File: config.mk
export PLATFORM = asap7
export DESIGN_NAME = spi_led_regs_flat
export DESIGN_NICKNAME = d
export VERILOG_FILES = /design/src/rtl/spi_led_pkg.sv /design/src/rtl/spi_led_regs_if.sv /design/src/rtl/spi_led_regs_byte_slave.sv /design/src/rtl/spi_led_regs.sv /design/src/flat_wrapper.sv
export SDC_FILE = /design/constraint.sdc
export NUM_CORES = 1
export LEC_CHECK = 0
export BUFFER_PORTS_ARGS = -buffer_cell BUFx4_ASAP7_75t_R
export CAP_MARGIN = 15
export CORE_MARGIN = 0.75
export CORE_UTILIZATION = 45
export CORNER = BC
export CTS_BUF_LIST = BUFx16f_ASAP7_75t_R
export DETAILED_ROUTE_END_ITERATION = 10
export PLACE_DENSITY_LB_ADDON = 0.08
export REMOVE_ABC_BUFFERS = 1
export SETUP_SLACK_MARGIN = 2.0
export SLEW_MARGIN = 25
export SYNTH_ARGS = -nofsm -noshare
export SYNTH_HDL_FRONTEND = slang
export SYNTH_SLANG_ARGS = --single-unit
File: constraint.sdc
# times in ps, capacitances in fF
create_clock -name sclk -period 550 [get_ports sclk]
set_input_delay 82.5 -clock sclk [delete_from_list [all_inputs] [get_ports sclk]]
set_output_delay 82.5 -clock sclk [all_outputs]
set_load 1 [all_outputs]
File: src/rtl/spi_led_pkg.sv
`default_nettype none
// ============================================================================
// Module   : spi_led_pkg
// Purpose  : Shared definitions for the SPI-controlled LED PWM register block:
//            frame FSM encoding and command-byte field layout.
// Revision : 1.0 - initial release
// ============================================================================
package spi_led_pkg;

  // Frame sequencer states
  typedef enum logic [1:0] {
    ST_IDLE = 2'd0,
    ST_CMD  = 2'd1,
    ST_DATA = 2'd2,
    ST_DONE = 2'd3
  } state_e;

  // Command byte layout: {rw, addr[6:0]}
  localparam int BYTE_W     = 8;
  localparam int CMD_RW_BIT = 7;
  localparam int CMD_ADDR_W = 7;
  localparam int WR_ADDR_W  = 4;

  // A set rw bit marks a read frame
  function automatic logic cmd_is_read(input logic [BYTE_W-1:0] cmd);
    return cmd[CMD_RW_BIT];
  endfunction

endpackage
`default_nettype wire

File: src/rtl/spi_led_regs_if.sv
`default_nettype none
// ============================================================================
// Module   : spi_led_regs_if
// Purpose  : Four-wire SPI bus bundle (chip select, clock, MOSI, MISO).
// Revision : 1.0 - initial release
// ============================================================================
interface spi_led_regs_if;
  logic spi_cs;
  logic spi_sck;
  logic spi_mosi;
  logic spi_miso;

  modport master (output spi_cs, output spi_sck, output spi_mosi, input spi_miso);
  modport slave  (input spi_cs, input spi_sck, input spi_mosi, output spi_miso);
endinterface
`default_nettype wire

File: src/rtl/spi_led_regs_byte_slave.sv
`default_nettype none
// ============================================================================
// Module   : spi_byte_slave
// Purpose  : Mode-0 SPI byte shifter. Synchronises the SPI pins into clk,
//            detects sck/cs edges, assembles 8-bit RX bytes and shifts a TX
//            byte out on MISO, one bit per synchronised sck falling edge.
// Revision : 1.0 - initial release
// ============================================================================
module spi_byte_slave
  import spi_led_pkg::*;
(
  input  logic              clk,
  input  logic              rst,
  spi_led_regs_if.slave     spi,
  input  logic              tx_en,
  input  logic              tx_load,
  input  logic [BYTE_W-1:0] tx_byte,
  output logic              cs_fall,
  output logic              cs_rise,
  output logic              byte_done,
  output logic [BYTE_W-1:0] rx_byte
);

  logic cs_meta_q, cs_sync_q, cs_prev_q;
  logic sck_meta_q, sck_sync_q, sck_prev_q;
  logic mosi_meta_q, mosi_sync_q;

  logic [2:0]        bit_cnt_q, bit_cnt_d;
  logic [BYTE_W-1:0] rx_shift_q, rx_shift_d;
  logic [BYTE_W-1:0] tx_shift_q, tx_shift_d;
  logic              miso_q, miso_d;

  logic sck_rise, sck_fall, cs_active;

  // Two-flop synchronisers plus one history flop for edge detection; cs idles high
  always_ff @(posedge clk or posedge rst) begin
    if (rst) begin
      cs_meta_q   <= 1'b1;
      cs_sync_q   <= 1'b1;
      cs_prev_q   <= 1'b1;
      sck_meta_q  <= 1'b0;
      sck_sync_q  <= 1'b0;
      sck_prev_q  <= 1'b0;
      mosi_meta_q <= 1'b0;
      mosi_sync_q <= 1'b0;
    end else begin
      cs_meta_q   <= spi.spi_cs;
      cs_sync_q   <= cs_meta_q;
      cs_prev_q   <= cs_sync_q;
      sck_meta_q  <= spi.spi_sck;
      sck_sync_q  <= sck_meta_q;
      sck_prev_q  <= sck_sync_q;
      mosi_meta_q <= spi.spi_mosi;
      mosi_sync_q <= mosi_meta_q;
    end
  end

  assign sck_rise  = sck_sync_q & ~sck_prev_q;
  assign sck_fall  = ~sck_sync_q & sck_prev_q;
  assign cs_fall   = ~cs_sync_q & cs_prev_q;
  assign cs_rise   = cs_sync_q & ~cs_prev_q;
  assign cs_active = ~cs_sync_q;

  // The completed byte is offered in the same cycle its eighth bit is sampled
  assign rx_byte   = {rx_shift_q[BYTE_W-2:0], mosi_sync_q};
  assign byte_done = sck_rise & cs_active & (bit_cnt_q == 3'd7);

  // Next-state for bit counter, RX/TX shifters and the MISO output flop
  always_comb begin
    bit_cnt_d  = bit_cnt_q;
    rx_shift_d = rx_shift_q;
    tx_shift_d = tx_shift_q;
    miso_d     = miso_q;

    if (!cs_active) begin
      bit_cnt_d  = 3'd0;
      rx_shift_d = '0;
    end else if (sck_rise) begin
      bit_cnt_d  = bit_cnt_q + 3'd1;
      rx_shift_d = rx_byte;
    end

    if (tx_load) begin
      tx_shift_d = tx_byte;
    end else if (sck_fall && cs_active) begin
      tx_shift_d = {tx_shift_q[BYTE_W-2:0], 1'b0};
    end

    // MISO only carries data while a read payload is being shifted out
    if (!tx_en || !cs_active) begin
      miso_d = 1'b0;
    end else if (sck_fall) begin
      miso_d = tx_shift_q[BYTE_W-1];
    end
  end

  // Shifter state registers
  always_ff @(posedge clk or posedge rst) begin
    if (rst) begin
      bit_cnt_q  <= 3'd0;
      rx_shift_q <= '0;
      tx_shift_q <= '0;
      miso_q     <= 1'b0;
    end else begin
      bit_cnt_q  <= bit_cnt_d;
      rx_shift_q <= rx_shift_d;
      tx_shift_q <= tx_shift_d;
      miso_q     <= miso_d;
    end
  end

  assign spi.spi_miso = miso_q;

endmodule
`default_nettype wire

File: src/rtl/spi_led_regs.sv
`default_nettype none
// ============================================================================
// Module   : spi_led_regs
// Purpose  : SPI-programmable bank of LED brightness registers driving one
//            PWM output per channel. Frames are {rw, addr} plus DATA_W/8
//            data bytes, MSB first.
// Revision : 1.0 - initial release
// ============================================================================
module spi_led_regs
  import spi_led_pkg::*;
#(
  parameter int                NUM_CH  = 8,
  parameter int                DATA_W  = 8,
  parameter int                PRESC   = 1,
  parameter logic [DATA_W-1:0] RST_VAL = {DATA_W{1'b1}}
) (
  input  logic                 sclk,
  input  logic                 s_rst,
  spi_led_regs_if.slave        spi,
  output logic [NUM_CH-1:0]    led,
  output logic                 wr_strobe,
  output logic [WR_ADDR_W-1:0] wr_addr,
  output logic                 frame_err
);

  localparam int                NBYTES   = DATA_W / BYTE_W;
  localparam int                PRESC_W  = (PRESC > 1) ? $clog2(PRESC) : 1;
  localparam logic [DATA_W-1:0] PWM_LAST = {{(DATA_W-1){1'b1}}, 1'b0};

  // Byte-level SPI interface
  logic              cs_fall, cs_rise, byte_done, tx_en, tx_load;
  logic [BYTE_W-1:0] rx_byte, tx_byte;

  spi_byte_slave u_byte (
    .clk       (sclk),
    .rst       (s_rst),
    .spi       (spi),
    .tx_en     (tx_en),
    .tx_load   (tx_load),
    .tx_byte   (tx_byte),
    .cs_fall   (cs_fall),
    .cs_rise   (cs_rise),
    .byte_done (byte_done),
    .rx_byte   (rx_byte)
  );

  // Frame state
  state_e                 state_q;
  logic [BYTE_W-1:0]      cmd_q;
  logic [1:0]             byte_idx_q;
  logic [DATA_W-1:0]      data_q;
  logic [DATA_W-1:0]      rd_q;
  logic                   wr_strobe_q, frame_err_q;
  logic [WR_ADDR_W-1:0]   wr_addr_q;

  // Register bank and PWM
  logic [DATA_W-1:0]  regs_q [NUM_CH];
  logic [DATA_W-1:0]  regs_d [NUM_CH];
  logic [DATA_W-1:0]  pwm_cnt_q, pwm_cnt_d;
  logic [PRESC_W-1:0] presc_q, presc_d;

  // Frame decode
  logic              is_read, addr_ok, last_byte, data_byte;
  logic              commit, bad_wr, abort;
  logic [DATA_W-1:0] word, rd_val, rd_shift;

  // Decode of the current byte event into commit / error / MISO load actions
  always_comb begin
    is_read   = cmd_is_read(cmd_q);
    addr_ok   = (cmd_q[CMD_ADDR_W-1:0] < CMD_ADDR_W'(NUM_CH));
    last_byte = (byte_idx_q == 2'(NBYTES - 1));
    data_byte = (state_q == ST_DATA) && byte_done;
    word      = DATA_W'({data_q, rx_byte});
    rd_shift  = rd_q << BYTE_W;

    // Snapshot source for reads; unmapped addresses read back as zero
    rd_val = '0;
    for (int i = 0; i < NUM_CH; i++) begin
      if (rx_byte[CMD_ADDR_W-1:0] == CMD_ADDR_W'(i)) begin
        rd_val = regs_q[i];
      end
    end

    commit = data_byte && last_byte && !is_read && addr_ok;
    bad_wr = data_byte && last_byte && !is_read && !addr_ok;
    abort  = cs_rise && ((state_q == ST_CMD) || (state_q == ST_DATA));

    tx_en   = (state_q == ST_DATA) && is_read;
    tx_load = 1'b0;
    tx_byte = '0;
    if ((state_q == ST_CMD) && byte_done && cmd_is_read(rx_byte)) begin
      tx_load = 1'b1;
      tx_byte = BYTE_W'(rd_val >> (DATA_W - BYTE_W));
    end else if (data_byte && !last_byte && is_read) begin
      tx_load = 1'b1;
      tx_byte = BYTE_W'(rd_shift >> (DATA_W - BYTE_W));
    end
  end

  // Frame sequencer with registered strobe / address / error outputs
  always_ff @(posedge sclk or posedge s_rst) begin
    if (s_rst) begin
      state_q     <= ST_IDLE;
      cmd_q       <= '0;
      byte_idx_q  <= 2'd0;
      data_q      <= '0;
      rd_q        <= '0;
      wr_strobe_q <= 1'b0;
      wr_addr_q   <= '0;
      frame_err_q <= 1'b0;
    end else begin
      wr_strobe_q <= commit;
      frame_err_q <= bad_wr | abort;
      if (commit) begin
        wr_addr_q <= cmd_q[WR_ADDR_W-1:0];
      end

      case (state_q)
        ST_IDLE: begin
          if (cs_fall) begin
            state_q    <= ST_CMD;
            byte_idx_q <= 2'd0;
            data_q     <= '0;
          end
        end
        ST_CMD: begin
          if (cs_rise) begin
            state_q <= ST_IDLE;
          end else if (byte_done) begin
            cmd_q      <= rx_byte;
            byte_idx_q <= 2'd0;
            rd_q       <= rd_val;
            state_q    <= ST_DATA;
          end
        end
        ST_DATA: begin
          if (cs_rise) begin
            state_q <= ST_IDLE;
          end else if (byte_done) begin
            data_q <= word;
            rd_q   <= rd_shift;
            if (last_byte) begin
              state_q <= ST_DONE;
            end else begin
              byte_idx_q <= byte_idx_q + 2'd1;
            end
          end
        end
        ST_DONE: begin
          // Trailing sck activity is ignored until the frame closes
          if (cs_rise) begin
            state_q <= ST_IDLE;
          end
        end
        default: state_q <= ST_IDLE;
      endcase
    end
  end

  // Register bank next-state: only a committed in-range write changes a channel
  always_comb begin
    for (int i = 0; i < NUM_CH; i++) begin
      regs_d[i] = regs_q[i];
      if (commit && (cmd_q[CMD_ADDR_W-1:0] == CMD_ADDR_W'(i))) begin
        regs_d[i] = word;
      end
    end
  end

  // Register bank storage
  always_ff @(posedge sclk or posedge s_rst) begin
    if (s_rst) begin
      for (int i = 0; i < NUM_CH; i++) begin
        regs_q[i] <= RST_VAL;
      end
    end else begin
      regs_q <= regs_d;
    end
  end

  // PWM timebase: prescaler then a 0..2^DATA_W-2 counter so full scale is always on
  always_comb begin
    pwm_cnt_d = pwm_cnt_q;
    presc_d   = presc_q + PRESC_W'(1);
    if (presc_q == PRESC_W'(PRESC - 1)) begin
      presc_d   = '0;
      pwm_cnt_d = (pwm_cnt_q == PWM_LAST) ? '0 : pwm_cnt_q + DATA_W'(1);
    end
  end

  // PWM timebase registers
  always_ff @(posedge sclk or posedge s_rst) begin
    if (s_rst) begin
      pwm_cnt_q <= '0;
      presc_q   <= '0;
    end else begin
      pwm_cnt_q <= pwm_cnt_d;
      presc_q   <= presc_d;
    end
  end

  for (genvar g = 0; g < NUM_CH; g++) begin : g_led
    assign led[g] = (pwm_cnt_q < regs_q[g]);
  end

  assign wr_strobe = wr_strobe_q;
  assign wr_addr   = wr_addr_q;
  assign frame_err = frame_err_q;

endmodule
`default_nettype wire

File: src/flat_wrapper.sv
// flat-port wrapper written by rule: the top's interface ports become plain ports
module spi_led_regs_flat import spi_led_pkg::*;
#(
  parameter int                NUM_CH  = 8,
  parameter int                DATA_W  = 8,
  parameter int                PRESC   = 1,
  parameter logic [DATA_W-1:0] RST_VAL = {DATA_W{1'b1}}
)
  (sclk, s_rst, led, wr_strobe, wr_addr, frame_err, spi_spi_cs, spi_spi_sck, spi_spi_mosi, spi_spi_miso);
  spi_led_regs_if spi_i ();
  input  logic sclk;
  input  logic s_rst;
  output logic [NUM_CH-1:0] led;
  output logic wr_strobe;
  output logic [WR_ADDR_W-1:0] wr_addr;
  output logic frame_err;
  input wire logic [$bits(spi_i.spi_cs)-1:0] spi_spi_cs;
  input wire logic [$bits(spi_i.spi_sck)-1:0] spi_spi_sck;
  input wire logic [$bits(spi_i.spi_mosi)-1:0] spi_spi_mosi;
  output wire logic [$bits(spi_i.spi_miso)-1:0] spi_spi_miso;
  assign spi_i.spi_cs = spi_spi_cs;
  assign spi_i.spi_sck = spi_spi_sck;
  assign spi_i.spi_mosi = spi_spi_mosi;
  assign spi_spi_miso = spi_i.spi_miso;
  spi_led_regs #(.NUM_CH(NUM_CH), .DATA_W(DATA_W), .PRESC(PRESC), .RST_VAL(RST_VAL)) u_core (.sclk(sclk), .s_rst(s_rst), .spi(spi_i), .led(led), .wr_strobe(wr_strobe), .wr_addr(wr_addr), .frame_err(frame_err));
endmodule
# Word level (Yosys, flattened, before mapping)
# Index checks and enable logic that the tools add are counted.
# Widths: inputs -> output; s select.
# totals
out_inout_bits,15
latch_bits,0
input_bits,5
romBits,0
regBits,118
mem_bits_rw,0
mem_count,0
wordCells,155
# op_classes
eq_ne,29
reduce_logical,37
n_mux,36
n_div,0
magnitude_cmp,9
bitwise_logic,12
mul,0
addsub,4
n_shift,0
# ops
cell,n
$mux 8,12
$lt 8x8->1,8
$eq 7x3->1 const B,8
$eq 7x2->1 const B,4
$mux 2,13
$logic_and 1x1->1,20
$eq 7x1->1 const B,2
$logic_not 7->1,2
$mux 7,2
$ne 3x1->1 const B,3
$add 8x1->8 const B,1
$eq 8x8->1 const B,1
$ne 2x1->1 const B,4
$pmux 2 s4,1
$lt 7x4->1 const B,1
$reduce_and 7->1,1
$and 1x1->1,6
$mux 3,2
$ne 2x2->1 const B,3
$pmux 2 s3,1
$reduce_bool 2->1,3
$mux 1,5
$not 1->1,5
$reduce_and 5->1,1
other kinds (12),18

# Longest topological paths before layout
# Gate-level depths: netlist of run 1.
# logic_depth
ltp_word,11
mapped_depth,10
ltp_nobuf,6

# Hierarchy
# From an unflattened synthesis of run 1, not the netlist that was laid out.
# unflattened
cells_unflattened,747
area_unflattened_um2,104.364
# by_module_without_submodules
module,area_each_um2,n_inst,seq_area_each_um2,cells_each
spi_led_regs,84.112,1,34.117,628
spi_byte_slave,20.252,1,10.235,119

# Least setup slack after synthesis of run 1
# Ideal clock, no wire load.
# synth_path
path_kind,flip-flop to output port
from,register u_core.pwm_cnt_q[1]
to,output led[5]
arrival_ps,193.2
path_stages_with_launch,8
required_ps,467.5
setup_slack_ps,274.3
path_cell_list,DFFASRHQNx1 -> INVx1 -> BUFx2 -> AND2x2 -> OA22x2 -> OA21x2 -> OR4x1 -> NAND3x1
# synth_via
elab_chain_cells,1
# synth_rtl
item,line,rtl
"start, declared",spi_led_regs.sv:59,"logic [DATA_W-1:0] pwm_cnt_q, pwm_cnt_d;"
"start signal, assigned",spi_led_regs.sv:197,pwm_cnt_q <= pwm_cnt_d;
$lt 8x8->1,spi_led_regs.sv:203,assign led[g] = (pwm_cnt_q < regs_q[g]);
"end, declared",flat_wrapper.sv:13,output logic [NUM_CH-1:0] led;
# No other way between the ends.

# Worst setup path in the final report of run 1
# layout_path
from,register u_core.pwm_cnt_q[1]
to,output led[0]
# Same word-level chain as after synthesis.

==> reports/results.ini, run 1 <==
[global_routing]
use_m4=0.0255
grt_overflow_total=0
grt_pass1_wl_mm=3.59
m2_usage=0.272
top_usage_layer=M2
grt_pass1_vias=6353
grt_usage=0.111
grt_start_max_net_pins=61
use_m3=0.219

[clock_tree]
cts_max_level=4
root_buffer=BUFx16f
cts_resized=0
clock_latency_ps=55
cts_tree=built
cts_hold_buf=0
numCtsBuffers=17
postCtsSetupBuffers=0
cts.sinks=117
clock_tree.buffer_depth=2
clk_pin_slew_ps=11

[power_and_ir_drop]
leakagePower_nw=61.3
max-vdd-ir-drop_v=0.00389
powerDensity_nw_per_um2=6530

[finish]
nets=805
seq_area_um2=44.4
layout.cells.non_filler=922
multi_input_area_um2=48.4
drive_above_1_share=0.291
areaGrowthSynthToFinish_pct=13.4
finalInstanceArea_um2=114
fin_util=0.513
diodes=0
nFillCells=1159

[timing]
fmax_ghz=2.70
rsz0062_at_grt=no
finalCritPeriodShare=0.673
min_period_ps=370
worst_clock_skew_ps=14.2
tns_ps=0
finalHoldViolations=0
setup_violations=0
final.setup.worst_slack_ps=180
maxSlewHeadroom=0.360
maxSlewViolCount=0
worstMarginPinSlew_ps=205

[setup_path]
worst_path_dominant_cell_family=compound AO/OA/AOI/OAI gates
cp_num_cells=7
r2r_cells=6
crit_top_cell=OA31x2
cpMaxStageDelayCell=DFFASRHQNx1
cpPeakStageDelay_ps=54
cp_max_fo=16
cp_data_arrival_time_ps=288
r2r_slack_ps=223
path_cells=INVx1 -> OA31x2 -> OA31x2 -> AO221x1 -> AO31x2 -> NAND3x1 -> BUFx4
cp-end-kind=primary output
crit_path_start_kind=register
crit_required_ps=468
cp_num_buf_inv=2
worst-setup-path-type=register to primary output

[synthesis]
ys_types=44
synth_warnings=1
ys_ff_latch=117
syn-cell-area_um2=100
async_reset_ff_frac=1.00
synth_area_per_cell_um2=0.145
synthTopCellsByArea=DFFASRHQNx1, NAND2x1, OA21x2
synth_most_common_cell=DFFASRHQNx1
synth_common_cells=DFFASRHQNx1, NAND2x1, OA21x2, INVx1, AO21x1
yosysTopAreaCell=DFFASRHQNx1
synth.top_cell.area_share=0.443
synth-main-ff-cell=DFFASRHQNx1
synth_cells=689
yosysSeqAreaShare=0.443

[drt]
drc=0
drtIter0Drc=223
wirelength_mm=2.39
vias_per_cell=7.90
wl_per_cell_um=2.59
vias=7283
dr.pass1.iters=4
ant_nets=0

[die]
die_w_um=16.4
dieArea_um2=269
num_io_pins=20
core_area_um2=221
start_util=0.452
fp.dieH_um=16.4
num_rows=55

[place]
post_dp_cell_area_um2=107
io_buffer_count=19
dpl.hpwl_mm=1.67
dpl.cell_count=891
dp_slack_ps=233
gp_congestion=0.616

[min_path]
hp-class=primary input to register
hold_path_depth=1

[run_status]
status=finished clean

[run]
cap_violations=0

## metrics by stage
stage / power [mW] / hold WS [ps]
4_1_cts: 0.742 / 31.1
2_1_floorplan: 0.256 / 30.8
3_3_place_gp: 0.265 / 30.9
3_5_place_dp: 0.266 / 31.1
5_1_grt: 0.759 / 30.3
6_report: 0.741 / 30.8
## cell usage in the layout (no fill, tap or decap), drive strengths merged, types with 4 or more instances in the layout
master | netlist | final
NAND3 | 4 | 4
AO32 | 12 | 12
DFFASRHQN | 117 | 117
AO21 | 30 | 30
AND3 | 20 | 20
NOR2 | 4 | 4
AO221 | 13 | 13
OR3 | 14 | 14
OAI22 | 5 | 5
NAND2 | 115 | 115
OR5 | 7 | 7
TIEHI | 1 | 117
AO22 | 11 | 11
AND5 | 6 | 6
AOI22 | 10 | 10
INV | 74 | 87
OA222 | 9 | 9
OA21 | 84 | 84
OR4 | 16 | 16
AOI21 | 4 | 4
OR2 | 6 | 6
OA211 | 12 | 12
OA22 | 16 | 16
MAJ | 13 | 13
AND2 | 23 | 23
BUF | 45 | 38
## state kept, by name, summed over array words and instances, names as in the netlist, 2 cells and up
name,cells
u_core.wr_addr,4
u_core.u_byte.tx_shift_q,8
u_core.u_byte.rx_shift_q,7
u_core.u_byte.bit_cnt_q,3
u_core.state_q,2
u_core.regs_q,64
u_core.cmd_q,8
u_core.pwm_cnt_q,8
u_core.byte_idx_q,2
## cell type report
class | instances | share of cell area
Tie cell | 117 | 0.0451
Clock buffer | 17 | 0.0480
Tap cell | 110 | 0.0283
Inverter | 74 | 0.0294
Timing Repair Buffer | 21 | 0.0191
Clock inverter | 14 | 0.0127
Multi-Input combinational cell | 452 | 0.427
Sequential cell | 117 | 0.391
## worst reg2reg max path: stages (launching register included)
cell and delay, ps:
DFFASRHQNx1 47, INVx1 31, OR5x1 45, OR4x2 51, OR5x1 80, NAND2x1 29
OA21x2 18
## path summary, 6_finish.rpt
check,start,end
min in group asynchronous,s_rst,u_core.u_byte.mosi_meta_q$_DFF_PP0_
worst min-delay path,spi_spi_cs,u_core.u_byte.cs_meta_q$_DFF_PP1_
worst min register to register,u_core.u_byte.cs_meta_q$_DFF_PP1_,u_core.u_byte.cs_sync_q$_DFF_PP1_
max in group asynchronous,s_rst,u_core.regs_q[36]$_DFFE_PP1P_
worst max register to register,u_core.u_byte.sck_prev_q$_DFF_PP0_,u_core.regs_q[26]$_DFFE_PP1P_
worst max-delay path,u_core.pwm_cnt_q[1]$_DFF_PP0_,led[0]
## layer usage
layer	vias up	part of all wire	wire [µm]
M4	44	0.080	190
M7	-	0	0
M5	4	0.019	45
M2	4255	0.41	969
M3	430	0.49	1180
M1	2550	-	-
M6	0	0.00084	2
## cells by family (layout without fill, tap and decap cells)
group	Yosys count	count (layout)	synth area share
buffers and inverters	119	126	0.0724
adder cells (fa/ha/maj)	13	13	0.0170
other	1	117	0.000437
flip-flops	117	117	0.443
AND/OR/NAND/NOR	218	218	0.201
XOR/XNOR	4	4	0.00641
AO/OA/AOI/OAI	217	217	0.259
## power by group
group | internal [mW] | switching (mW) | leakage (nW)
clock | 0.299 | 0.179 | 6.47
sequential | 0.203 | 0.0102 | 12.1
combinational | 0.0148 | 0.0352 | 42.7
(Power assumes the default switching activity.)
==> run 2: changes to the inputs <==
==> constraint.sdc (replaced) <==
# times in ps, capacitances in fF
create_clock -name sclk -period 360 [get_ports sclk]
set_input_delay 54 -clock sclk [delete_from_list [all_inputs] [get_ports sclk]]
set_output_delay 54 -clock sclk [all_outputs]
set_load 1 [all_outputs]
==> reports/results.ini, run 2 (synthesis gave the netlist of run 1 again) <==
[run_status]
status=finished clean

[setup_path]
crit_required_ps=306  ; -162 ps
crit_path_start_kind=register
cp_max_fo=16  ; unchanged
worst-setup-path-type=register to primary output
cp-end-kind=primary output
cp_data_arrival_time_ps=289  ; about the same
crit_path_start=u_core.pwm_cnt_q[1]$_DFF_PP0_
regToRegStartpoint=u_core.u_byte.sck_prev_q$_DFF_PP0_

[timing]
setup_violations=0  ; unchanged
fmax_ghz=2.91
maxSlewHeadroom=0.623  ; +0.262
tns_ps=0  ; unchanged
rsz0062_at_grt=no
min_period_ps=343
worstMarginPinSlew_ps=121  ; -84.0 ps
worst_clock_skew_ps=12.6  ; -1.62 ps
finalHoldViolations=0  ; unchanged
finalCritPeriodShare=0.953
maxSlewViolCount=0  ; unchanged

[drt]
vias=7361  ; +1.1%
routed-wl-m4_um=196  ; +3.2%
wl_per_cell_um=2.56  ; -1.1%
dr.pass1.iters=3  ; -1
wl_m2_um=952  ; -1.8%
ant_nets=0  ; unchanged
drtIter0Drc=206  ; -7.6%
wl_m3_mm=1.18  ; -0.34%
vias_per_cell=7.88  ; -0.23%
drc=0  ; unchanged
wirelength_mm=2.39  ; +0.17%

[clock_tree]
cts_hold_buf=0  ; unchanged
cts_tree=built
postCtsSetupBuffers=0  ; unchanged
cts_resized=0  ; unchanged
cts_max_level=4  ; unchanged
numCtsBuffers=17  ; unchanged
clock_tree.buffer_depth=2  ; unchanged
clock_latency_ps=53  ; -2 ps
cts.sinks=117  ; unchanged
clk_pin_slew_ps=10  ; about the same
root_buffer=BUFx16f

[run]
cap_violations=0  ; unchanged

[finish]
finalInstanceArea_um2=114  ; +0.66%
regMostFlops=u_core.regs_q
nets=816  ; +1.4%
diodes=0  ; unchanged
nFillCells=1130  ; -2.5%
drive_above_1_share=0.300  ; +0.00912
multi_input_area_um2=48.4  ; unchanged
layout_common_cells=DFFASRHQNx1, TIEHIx1, NAND2x1
largest_reg_flops=64  ; unchanged
areaGrowthSynthToFinish_pct=14.2
seq_area_um2=44.4  ; unchanged

[power_and_ir_drop]
leakagePower_nw=62.4  ; +1.9%
max-vdd-ir-drop_v=0.00531  ; +36%
powerDensity_nw_per_um2=9770  ; +50%
finalPower_mw=1.12  ; +51%

[die]
num_rows=55  ; unchanged
start_util=0.452  ; unchanged
fp.dieH_um=16.4  ; unchanged
core_area_um2=221  ; unchanged
dieArea_um2=269  ; unchanged
die_w_um=16.4  ; unchanged
num_io_pins=20  ; unchanged

[min_path]
worstHoldStart=spi_spi_cs
hp-class=primary input to register

[place]
dpl.hpwl_mm=1.68  ; +0.27%
io_buffer_count=19  ; unchanged
gp_congestion=0.631  ; +2.4%
post_dp_cell_area_um2=108  ; +1.0%

[global_routing]
grt_pass1_vias=6463  ; +1.7%
grt_pass1_wl_mm=3.64  ; +1.4%
grt_overflow_total=0  ; unchanged
grt_usage=0.111  ; +0.000456
grt_start_max_net_pins=38  ; -38%

[run 2: changes by cell type in the layout (fill, tap and decap cells not counted), sizes merged]
cell	before	now
BUF	38	49
CKINVDC	1	0
INV	87	89
[run 2: routing by layer]
layer,track usage,share of wire,vias to the layer above
M1,-,-,2573
M2,0.273,0.40,4271
M3,0.216,0.49,470
M4,0.0259,0.082,47
M5,0.0306,0.028,0
M6,0,0,0
M7,0,0,-
[run 2: final cells by class]
cell class,instances,share of cell area
Multi-Input combinational cell,452,0.424
Sequential cell,117,0.388
Clock buffer,17,0.0477
Tie cell,117,0.0448
Inverter,74,0.0292
Timing Repair Buffer,32,0.0285
Tap cell,110,0.0281
Clock inverter,15,0.00970
[run 2: final timing paths]
| check | depth (start not counted) | slack, ps | endpoint |
|---|---|---|---|
| max | 7 | 17 | led[0] |
| min | 1 | 5 | u_core.u_byte.cs_meta_q$_DFF_PP1_ |
| max reg2reg | 6 | 46 | u_core.regs_q[15]$_DFFE_PP1P_ |
| min reg2reg | 1 | 31 | u_core.u_byte.mosi_sync_q$_DFF_PP0_ |
| max in group asynchronous | 3 | 229 | u_core.regs_q[7]$_DFFE_PP1P_ |
| min in group asynchronous | 2 | 19 | u_core.u_byte.mosi_meta_q$_DFF_PP0_ |
[run 2: through the flow]
step                setup WS [ps]  utilization  std cells  hold WS (ps)
finish                       16.8        0.516        934          4.90
floorplan                   -74.7            -        760          30.8
detailed placement           57.3        0.487        902          31.4
global route                 9.10        0.516        934          2.60
CTS                          17.5        0.516        934          2.72
global placement             63.1        0.487        902          30.9
[run 2: power breakdown]
group	leakage, nW	switching, mW	internal [mW]
clock network	6.29	0.261	0.451
logic	44.0	0.0570	0.0244
registers	12.1	0.0139	0.310
[run 2: worst max-delay path, cell delays in order, from the launching register on]
cell         delay [ps]
DFFASRHQNx1          53
INVx1                54
OA31x2               40
OA31x2               21
AO221x1              24
AO31x2               20
NAND3x1               8
BUFx4                19
